==> src/rtl/bsr_pkg.sv <==
// Shared types and constants for the BSR block scheduler.
package bsr_pkg;

    localparam int BLOCK_DIM       = 14;
    localparam int BEATS_PER_BLOCK = 25;
    localparam int BLOCK_BYTES     = BEATS_PER_BLOCK * 8;
    localparam int DESC_WGT_W      = 17;

    typedef enum logic [2:0] {
        ST_IDLE,
        ST_RD_PTR0,
        ST_RD_PTR,
        ST_ROW_CHK,
        ST_RD_COL,
        ST_EMIT,
        ST_DONE
    } bsr_state_e;

    typedef struct packed {
        logic [15:0]           row;
        logic [15:0]           col;
        logic [DESC_WGT_W-1:0] wgt_addr;
        logic                  last_in_row;
        logic                  last;
    } bsr_desc_t;

endpackage

==> src/rtl/bsr_block_sched.sv <==
// Walks BSR row_ptr/col_idx metadata and emits one descriptor per non-zero
// weight block (row, column, weight byte address) to the compute front end.
module bsr_block_sched #(
    parameter int BRAM_ADDR_W     = 10,
    parameter int BEATS_PER_BLOCK = 25
) (
    input  logic                   clk,
    input  logic                   rst_n,
    input  logic                   start,
    input  logic [31:0]            csr_num_rows,
    output logic                   busy,
    output logic                   done,
    output logic                   error,
    output logic                   row_ptr_re,
    output logic [BRAM_ADDR_W-1:0] row_ptr_raddr,
    input  logic [31:0]            row_ptr_rdata,
    output logic                   col_idx_re,
    output logic [BRAM_ADDR_W-1:0] col_idx_raddr,
    input  logic [15:0]            col_idx_rdata,
    output logic                   out_valid,
    input  logic                   out_ready,
    output logic [15:0]            out_row,
    output logic [15:0]            out_col,
    output logic [BRAM_ADDR_W+6:0] out_wgt_addr,
    output logic                   out_last_in_row,
    output logic                   out_last
);
    import bsr_pkg::*;

    localparam int          WGT_W    = BRAM_ADDR_W + 7;
    localparam logic [31:0] STRIDE   = 32'(BEATS_PER_BLOCK * 8);
    localparam logic [31:0] MAX_ROWS = 32'((1 << BRAM_ADDR_W) - 1);

    bsr_state_e       state_q, state_d;
    logic             phase_q, phase_d;
    logic [31:0]      nrows_q, nrows_d;
    logic [31:0]      r_q, r_d;
    logic [31:0]      k_q, k_d;
    logic [31:0]      end_q, end_d;
    logic [WGT_W-1:0] acc_q, acc_d;
    logic             error_q, error_d;
    bsr_desc_t        desc_q, desc_d;

    logic [31:0]      k_inc;
    logic             last_row;

    assign k_inc    = k_q + 32'd1;
    assign last_row = (r_q == nrows_q - 32'd1);

    always_ff @(posedge clk or negedge rst_n) begin
        if (!rst_n) begin
            state_q <= ST_IDLE;
            phase_q <= 1'b0;
            nrows_q <= '0;
            r_q     <= '0;
            k_q     <= '0;
            end_q   <= '0;
            acc_q   <= '0;
            error_q <= 1'b0;
            desc_q  <= '0;
        end else begin
            state_q <= state_d;
            phase_q <= phase_d;
            nrows_q <= nrows_d;
            r_q     <= r_d;
            k_q     <= k_d;
            end_q   <= end_d;
            acc_q   <= acc_d;
            error_q <= error_d;
            desc_q  <= desc_d;
        end
    end

    always_comb begin
        state_d       = state_q;
        phase_d       = phase_q;
        nrows_d       = nrows_q;
        r_d           = r_q;
        k_d           = k_q;
        end_d         = end_q;
        acc_d         = acc_q;
        error_d       = error_q;
        desc_d        = desc_q;
        row_ptr_re    = 1'b0;
        row_ptr_raddr = '0;
        col_idx_re    = 1'b0;
        col_idx_raddr = '0;
        out_valid     = 1'b0;

        case (state_q)
            ST_IDLE: begin
                if (start) begin
                    nrows_d = csr_num_rows;
                    error_d = 1'b0;
                    r_d     = '0;
                    if (csr_num_rows == 32'd0) begin
                        state_d = ST_DONE;
                    end else if (csr_num_rows > MAX_ROWS) begin
                        // row_ptr needs nrows+1 entries; refuse before touching the BRAM
                        state_d = ST_DONE;
                        error_d = 1'b1;
                    end else begin
                        state_d = ST_RD_PTR0;
                    end
                end
            end

            ST_RD_PTR0: begin
                row_ptr_re = 1'b1;
                state_d    = ST_RD_PTR;
            end

            ST_RD_PTR: begin
                row_ptr_re    = 1'b1;
                row_ptr_raddr = BRAM_ADDR_W'(r_q + 32'd1);
                // Row 0 is only reached from RD_PTR0, so rdata here holds row_ptr[0]
                if (r_q == 32'd0) begin
                    k_d   = row_ptr_rdata;
                    acc_d = WGT_W'(row_ptr_rdata * STRIDE);
                end
                state_d = ST_ROW_CHK;
            end

            ST_ROW_CHK: begin
                end_d = row_ptr_rdata;
                if (row_ptr_rdata < k_q) begin
                    state_d = ST_DONE;
                    error_d = 1'b1;
                end else if (row_ptr_rdata == k_q) begin
                    if (last_row) begin
                        state_d = ST_DONE;
                    end else begin
                        r_d     = r_q + 32'd1;
                        state_d = ST_RD_PTR;
                    end
                end else begin
                    phase_d = 1'b0;
                    state_d = ST_RD_COL;
                end
            end

            ST_RD_COL: begin
                if (!phase_q) begin
                    col_idx_re    = 1'b1;
                    col_idx_raddr = k_q[BRAM_ADDR_W-1:0];
                    phase_d       = 1'b1;
                end else begin
                    desc_d.row         = r_q[15:0];
                    desc_d.col         = col_idx_rdata;
                    desc_d.wgt_addr    = DESC_WGT_W'(acc_q);
                    desc_d.last_in_row = (k_inc == end_q);
                    desc_d.last        = (k_inc == end_q) && last_row;
                    phase_d            = 1'b0;
                    state_d            = ST_EMIT;
                end
            end

            ST_EMIT: begin
                out_valid = 1'b1;
                if (out_ready) begin
                    k_d   = k_inc;
                    acc_d = acc_q + WGT_W'(STRIDE);
                    if (k_inc < end_q) begin
                        state_d = ST_RD_COL;
                    end else if (last_row) begin
                        state_d = ST_DONE;
                    end else begin
                        r_d     = r_q + 32'd1;
                        state_d = ST_RD_PTR;
                    end
                end
            end

            ST_DONE: begin
                if (!start) begin
                    state_d = ST_IDLE;
                end
            end

            default: state_d = ST_IDLE;
        endcase
    end

    assign busy            = (state_q != ST_IDLE) && (state_q != ST_DONE);
    assign done            = (state_q == ST_DONE);
    assign error           = error_q;
    assign out_row         = desc_q.row;
    assign out_col         = desc_q.col;
    assign out_wgt_addr    = WGT_W'(desc_q.wgt_addr);
    assign out_last_in_row = desc_q.last_in_row;
    assign out_last        = desc_q.last;

endmodule

==> config.mk <==
export PLATFORM = ihp-sg13g2
export DESIGN_NAME = bsr_block_sched
export DESIGN_NICKNAME = d
export VERILOG_FILES = /design/src/rtl/bsr_pkg.sv /design/src/rtl/bsr_block_sched.sv
export SDC_FILE = /design/constraint.sdc
export NUM_CORES = 1
export LEC_CHECK = 0
export ABC_AREA = 1
export BUFFER_PORTS_ARGS = -buffer_cell sg13g2_buf_2
export CORE_MARGIN = 18
export CORE_UTILIZATION = 45
export CTS_BUF_LIST = sg13g2_buf_8
export CTS_CLUSTER_SIZE = 6
export DETAILED_ROUTE_END_ITERATION = 6
export HOLD_SLACK_MARGIN = 0.06
export PLACE_DENSITY = 0.73
export RECOVER_POWER = 100
export SLEW_MARGIN = 25
export SYNTH_ARGS = -nofsm -noshare
export SYNTH_HDL_FRONTEND = slang
export SYNTH_SLANG_ARGS = --single-unit
==> constraint.sdc <==
create_clock -name clk -period 4 [get_ports clk]
set_input_delay 0.8 -clock clk [delete_from_list [all_inputs] [get_ports clk]]
set_output_delay 0.8 -clock clk [all_outputs]
set_load 0.02 [all_outputs]
==> results of run 1 <==
-- report_power, final --
group	internal [uW]	switching [uW]
Combinational	1000	1930
Sequential	3710	332
Clock	900	572
-- timing repair --
action,CTS,global route
endpoints found under the hold margin,0,0
pin swaps,1,15
endpoints found under the setup margin,11,33
resized for setup,0,3
setup buffers,1,21
-- synthesized netlist by cell type, types with 7 or more instances --
cell | instances | area [um2]
nand4_1 | 31 | 337
nand2_1 | 315 | 2290
xnor2_1 | 61 | 885
nor3_1 | 55 | 499
dfrbpq_1 | 195 | 9550
buf_2 | 7 | 63.5
nand2b_1 | 16 | 145
nor2_1 | 223 | 1620
nor3_2 | 19 | 310
nor4_1 | 13 | 142
mux2_1 | 19 | 345
a22oi_1 | 41 | 445
xor2_1 | 11 | 160
a21oi_1 | 110 | 998
nand2_2 | 48 | 523
nor2_2 | 10 | 109
nor2b_1 | 13 | 118
nand3_1 | 93 | 844
and2_1 | 12 | 109
inv_1 | 220 | 1200
o21ai_1 | 147 | 1330
buf_1 | 65 | 472
a21o_1 | 12 | 152
-- sequential cells by signal, indices dropped and copies added (netlist names) --
name,flops
out_row,16
out_last_in_row,1
error,1
out_last,1
k_q,32
nrows_q,32
end_q,32
out_wgt_addr,14
state_q,3
phase_q,1
acc_q,14
r_q,32
out_col,16
-- cells in the final DEF (no fill, tap or decap), drive strengths merged, types with 5 or more instances in the layout --
cell	synthesis	final
nand2	363	363
buf	80	344
nor2	233	233
inv	221	224
dfrbpq	195	195
o21ai	147	147
a21oi	110	110
nand3	93	93
nor3	74	74
xnor2	61	61
a22oi	41	41
nand4	31	31
mux2	19	19
nand2b	16	16
nor4	13	13
nor2b	13	13
and2	12	12
a21o	12	12
xor2	11	11
nand3b	5	5
-- worst min path at each step --
stage                                    end  slack (ns)
after floorplan           r_q[9]$_DFFE_PN0P_        0.27
after global placement    r_q[9]$_DFFE_PN0P_        0.28
after detailed placement  r_q[9]$_DFFE_PN0P_        0.29
after CTS                 r_q[9]$_DFFE_PN0P_        0.30
after global routing      r_q[9]$_DFFE_PN0P_        0.31
final                     r_q[9]$_DFFE_PN0P_        0.30
-- logic make-up after synthesis --
group | count (synthesis) | synth area share, %
mux | 19 | 1.50
buf+inv | 301 | 8.31
xor+xnor | 72 | 4.54
simple gates | 858 | 31.2
flops | 195 | 41.5
compound gates | 313 | 12.9
other cells | 1 | 0.0316
-- stage by stage --
step	TNS, ns	hold slack [ns]	power (uW)	cell area [um2]
floorplan	0	0.269	6120	23000
finish	0	0.296	8450	25800
CTS	0	0.295	8500	25800
global route	-0.437	0.310	8970	25800
global placement	0	0.281	6920	24600
detailed placement	-0.0454	0.287	7020	24600
-- worst max-delay path, cell delays in order, from the launching register on --
cell	delay, ns
dfrbpq_1	0.24
nand3_1	0.18
nor3_2	0.18
nand4_1	0.14
buf_2	0.12
nor3_2	0.13
nand4_1	0.20
nor3_2	0.16
nand4_1	0.24
nor3_2	0.16
nand4_1	0.20
nor3_2	0.18
nand4_1	0.15
buf_4	0.12
nand2_2	0.06
nand2_2	0.07
nand2_1	0.05
nand2_2	0.05
nor2_2	0.08
nand4_1	0.14
nand3_1	0.17
buf_4	0.14
buf_2	0.12
buf_2	0.14
nand3_1	0.12
nand2_2	0.06
-- routing by layer --
layer	GRT usage, %	wire [um]	vias up
Metal5	0	12	-
Metal4	0.170	1830	4
Metal2	24.0	26500	5582
Metal1	-	-	6422
Metal3	15.2	22600	343
-- area by class of cell --
cell class	instances	area (um2)	area share (%)
clock buffer	49	1160	4.47
timing repair buffer	295	2350	9.10
multi-input combinational	1262	11500	44.6
sequential	195	9550	37.0
inverter	221	1200	4.66
tie	3	21.8	0.0843
clock inverter	3	16.3	0.0632
==> metrics.md, run 1 <==
| Metric | Value |
|---|---|
| Max-cap violations | 0 |
| Post-route ant nets | 0 |
| Final Routed Wirelength | 50900 um |
| DP Wirelength | 41300 um |
| Core area | 0.0503 mm2 |
| Max-fanout violation count | 1 |
| Layout cell share with drive strength beyond 1 | 11.4% |
| CTS Hold Bufs | 0 |
| Vias in the first global route | 12000 |
| Post-synthesis sequential area ratio | 41.5% |
| Antenna violations before repair | 0 |
| HP Start | r_q[9]$_DFFE_PN0P_ |
| PD cells | 327 mW/mm2 |
| Slew @ Worst Pin | 0.363 ns |
| Worst-path clk slew | 0.03 ns |
| Placed cells | 1954 |
| DR pass1 iterations | 5 |
| Number of fillers in the final layout | 3007 |
| TritonCTS clock tree | done |
| Prevailing post-synth register cell | dfrbpq_1 |
| Largest net degree at the start of global routing | 17 |
| Status | complete, but fails checks |
| H-tree Lvls | 5 |
| Period utilization | 93.5% |
| P&R area growth vs syn | 12.3% |
| Worst setup margin | 0.262 ns |
| Max frequency | 268 MHz |
| Worst EP required | 4.18 ns |
| Die width | 262 um |
| Tap Count | 0 |
| Startpoint types | flip-flop |
| Die Ht | 262 um |
| DRC | 0 |
| Worst Setup SP | k_q[1]$_DFFE_PN0P_ |
| Crit path time final | 3.74 ns |
| Clock Skew | 0.00831 ns |
| Seq cells post-synth | 195 |
| Setup Viol. Count Final | 0 |
| Crit-path max FO | 8 |
| CTS Buffer Depth | 3 |
| Final hold vios | 0 |
| CP Class | flip-flop to flip-flop |
| Antenna cell count | 0 |
| Place WS | -0.0152 ns |
| Reg2reg path depth | 25 |
| R2r endpoint | r_q[2]$_DFFE_PN0P_ |
| Maximum vdd drop | 13.2 mV |
| # rows | 59 |
| Tot GR Track Use | 9.61% |
| Clk sinks | 195 |
| Die area | 0.0687 mm2 |
| # IOs | 161 |
| Mapped cell area | 0.0230 mm2 |
| Routed vias | 12400 |
| Setup crit end | r_q[2]$_DFFE_PN0P_ |
| Slew Limit Fails | 0 |
| Via density | 6.09 |
| CTS Buf Count | 49 |
| HP Class | flip-flop to flip-flop |
| Worst r2r src | k_q[1]$_DFFE_PN0P_ |
| First-pass GRT wire length | 78800 um |
| Total global routing overflow | 0 |
| Hold depth | 2 |
| Failing checks | fanout limit |
| DRT iter0 DRCs | 734 |
| Clock Root Buffer | buf_8 |
| Yosys warns | 1 |
| Syn avg cell area | 13.1 um2 |
| Crit. End Element | flip-flop |
| Syn Inst Count | 1759 |
| Max-slew headroom | 85.5% |
| Nets | 2111 |
| CP arrival | 3.92 ns |
| Initial Util | 45.7% |
| Worst skew pair latency | 0.31 ns |
| Netlist cell types | 32 |
| Non-filler cells, final | 2028 |
| Fin util | 51.3% |
| PortBufs | 157 |
| P_leak | 1.64 uW |
| Routability cong. | 0.506 |
| R2r setup slk | 0.26 ns |
| DR WL/cell | 25.1 um |
Note: power is estimated with default switching activity, not from simulation.
==> inputs of run 2 (changes only) <==
Settings changed: ABC_AREA 1 to not set, PLACE_DENSITY 0.73 to 0.72.
==> run 2 against run 1 <==
Largest power group unchanged; critical path type unchanged; highest routed layer unchanged; worst setup slack better by 0.24 ns; global-route usage is 0.51 points higher; sequential power is 5.7% higher; the run still ends with fanout limit unresolved; sequential share of layout area is 3.8 points lower; fmax is 6.9% higher; routed wire length is 23% higher; cell area is 11% higher; flip-flop and latch count stayed put; via count is 19% higher.
==> metrics.md, run 2 <==
| Metric | Value |
|---|---|
| Syn avg cell area | 13.7 um2 (+4.9%) |
| First-pass GRT wire length | 97400 um (+24%) |
| Slew @ Worst Pin | 0.702 ns (+0.339 ns) |
| Sw power | 3100 uW (+9.5%) |
| Simple-gate portion of the synthesized area | 24.6% (-6.6 points) |
| Period utilization | 87.4% (-6.0 points) |
| Clock Root Buffer | buf_8 |
| Clock power share | 16.4% (-1.1 points) |
| Sequential share of power | 46.9% (-0.9 points) |
| Setup TNS | 0 ns (unchanged) |
| PortBufs | 157 (unchanged) |
| Non-filler cells, final | 2106 (+3.8%) |
| Tot GR Track Use | 10.1% (+0.51 points) |
| Die width | 282 um (+7.7%) |
| Worst-path clk slew | 0.03 ns (about the same) |
| P&R area growth vs syn | 5.39% |
| Max-fanout violation count | 1 (unchanged) |
| Most frequent cell after synthesis | o21ai_1 |
| Largest delay contributor family on the critical path | simple AND/OR/NAND/NOR gates |
| Worst skew pair latency | 0.32 ns (about the same) |
| Worst path most repeated cell | buf_1 |
| Number of fillers in the final layout | 3564 (+19%) |
| CP peak stage delay | 0.66 ns (+0.42 ns) |
| Setup Viol. Count Final | 0 (unchanged) |
| Die area | 0.0796 mm2 (+16%) |
| CP Class | flip-flop to flip-flop |
| Crit. End Element | flip-flop |
| Die Ht | 282 um (+7.7%) |
| Slew Limit Fails | 0 (unchanged) |
| Clock Skew | 0.0122 ns (+0.00389 ns) |
| Final hold vios | 0 (unchanged) |
| Crit-path cells | buf_1 > nand4_1 > nor4_1 > a221oi_1 > nand3_1 > a21o_1 > a21oi_1 > a221oi_1 > nor3_2 > nor4_1 > buf_1 > buf_1 > buf_1 > or4_1 > nand4_1 |
| Max frequency | 286 MHz (+6.9%) |
| Prevailing post-synth register cell | dfrbpq_1 |
| Mapped cell area | 0.0273 mm2 (+19%) |
| Nets | 2189 (+3.7%) |
| Via density | 6.97 (+14%) |
| Max-cap violations | 0 (unchanged) |
| DR WL/cell | 29.8 um (+19%) |
| Total global routing overflow | 0 (unchanged) |
| Antenna cell count | 0 (unchanged) |
| DP Wirelength | 49600 um (+20%) |
| CTS Buf Count | 49 (unchanged) |
| Startpoint types | flip-flop |
| PD cells | 317 mW/mm2 (-3.0%) |
| Synth top cells by count | o21ai_1 (254), buf_1 (222), dfrbpq_1 (195) |
| CP arrival | 3.68 ns (-0.24 ns) |
| Xor and xnor area share after synthesis | 5.32% (+0.78 points) |
| DR WL Metal3 | 27800 um (+23%) |
| CP max stage cell | nor4_1 |
| Final Routed Wirelength | 62700 um (+23%) |
| Placed cells | 2054 (+5.1%) |
| Fin util | 48.4% (-3.0 points) |
| # rows | 64 (+8.5%) |
| Hold Slack | 0.281 ns (-0.0151 ns) |
| Vias in the first global route | 14300 (+19%) |
| Multi-input logic area | 0.0150 mm2 (+30%) |
| H-tree Lvls | 5 (unchanged) |
| Synth area leader | dfrbpq_1 |
| Failing checks | fanout limit |
| Routability cong. | 0.544 (+7.6%) |
| Resized Gates After CTS | 0 (unchanged) |
| Clk sinks | 195 (unchanged) |
| HP Class | flip-flop to flip-flop |
| CP Buf/Inv Count | 4 (-1) |
| Largest family of logic cells by synthesized area | simple AND/OR/NAND/NOR gates |
| Tap Count | 0 (unchanged) |
| Layout cell share with drive strength beyond 1 | 6.32% (-5.1 points) |
| Synth area leaders | dfrbpq_1 (35%), o21ai_1 (8.4%), mux2_1 (7.7%) |
| Most frequent cells in the layout | o21ai_1 (254), buf_1 (252), dfrbpq_1 (195) |
| Mux contribution to synthesized area | 7.72% (+6.2 points) |
| P_leak | 2.05 uW (+25%) |
| Status | complete, but fails checks |
| Fin area | 0.0287 mm2 (+11%) |
| Maximum vdd drop | 7.04 mV (-47%) |
| Yosys warns | 1 (unchanged) |
| Netlist cell types | 35 (+9.4%) |
| Post-route ant nets | 0 (unchanged) |
| TritonCTS clock tree | done |
| Post-CTS Setup Repair Bufs | 0 (-1) |
| Cell Area, Placed | 0.0277 mm2 (+13%) |
| Max-slew headroom | 72.0% (-14 points) |
| Metal2 WL | 30900 um (+17%) |
| DR pass1 iterations | 5 (unchanged) |
| Routed vias | 14700 (+19%) |
| Seq cells post-synth | 195 (unchanged) |
| Switching power share of the total | 34.0% (+0.48 points) |
| # IOs | 161 (unchanged) |
| Post-synthesis sequential area ratio | 35.0% (-6.5 points) |
| Core area | 0.0595 mm2 (+18%) |
| Crit path time final | 3.50 ns (-0.242 ns) |
| Commonest non-fill, non-tap cell in the layout | o21ai_1 |
| Yosys top cell area share | 35.0% (-6.5 points) |
| FF+latch area | 0.00955 mm2 (about the same) |
| Largest net degree at the start of global routing | 17 (unchanged) |
| DRT iter0 DRCs | 1232 (+68%) |
| Internal power | 6010 uW (+7.2%) |
| Crit-path max FO | 8 (unchanged) |
| RSZ-0062 raised after global routing | false |
| Antenna violations before repair | 0 (unchanged) |
| Metal4 WL | 3910 um (+110%) |
| Worst EP required | 4.18 ns (about the same) |
| DRC | 0 (unchanged) |
| Initial Util | 45.9% (+0.17 points) |
| Post-synthesis compound-gate area fraction | 17.3% (+4.4 points) |
| CTS Hold Bufs | 0 (unchanged) |
| CTS Buffer Depth | 3 (unchanged) |
| Syn Inst Count | 1989 (+13%) |
| Comb power frac | 36.7% (+2.0 points) |
run 2: worst paths after layout:
| kind | from | endpoint | slack (ns) | cells past startpoint |
|---|---|---|---|---|
| max reg2reg | k_q[2]$_DFFE_PN0P_ | r_q[21]$_DFFE_PN0P_ | 0.50 | 15 |
| min | out_row[11]$_DFFE_PN0P_ | out_row[11]$_DFFE_PN0P_ | 0.28 | 2 |
| min reg2reg | out_row[11]$_DFFE_PN0P_ | out_row[11]$_DFFE_PN0P_ | 0.28 | 2 |
| min in group asynchronous | rst_n | k_q[8]$_DFFE_PN0P_ | 0.92 | 1 |
| max | k_q[2]$_DFFE_PN0P_ | r_q[21]$_DFFE_PN0P_ | 0.50 | 15 |
| max in group asynchronous | rst_n | nrows_q[21]$_DFFE_PN0P_ | 2.05 | 5 |
run 2: power groups by stage:
stage | sequential (uW) | clock, uW | combinational [uW]
after detailed placement | 4280 | 0 | 3350
after CTS | 4270 | 1500 | 3360
after global routing | 4350 | 1580 | 3690
after floorplan | 3950 | 0 | 2850
final | 4270 | 1490 | 3350
after global placement | 4270 | 0 | 3270
run 2: layout make-up:
cell class	count	area share [%]
Clock inverter	3	0.0568
Timing Repair Buffer	330	8.82
Inverter	88	1.67
Multi-Input combinational cell	1438	52.1
Tie cell	3	0.0757
Clock buffer	49	4.02
Sequential cell	195	33.2
run 2: worst register-to-register path: stages, from the launching register on:
cell and delay (ns):
dfrbpq_1 0.23, buf_1 0.17, nand4_1 0.36, nor4_1 0.66, a221oi_1 0.27, nand3_1 0.08
a21o_1 0.12, a21oi_1 0.06, a221oi_1 0.21, nor3_2 0.11, nor4_1 0.32, buf_1 0.23
buf_1 0.17, buf_1 0.18, or4_1 0.13, nand4_1 0.07
run 2: per-stage QoR:
stage | setup WS, ns | total power, uW
final | 0.504 | 9120
after global routing | 0.169 | 9630
after CTS | 0.571 | 9130
after detailed placement | 0.590 | 7630
after global placement | 0.684 | 7530
after floorplan | 1.45 | 6800
run 2: per-layer routing:
layer	up-vias	share of wire (%)	GRT usage (%)
Metal5	-	0.072	0
Metal4	11	6.2	0.431
Metal3	613	44	15.8
Metal2	6832	49	25.3
Metal1	7229	-	-
run 2: cell families after synthesis:
family	Yosys count
muxes	116
and+or+nand+nor	741
AOI/OAI and AO/OA	481
buffers and inverters	355
xor gates and xnor gates	100
other	1
DFF	195
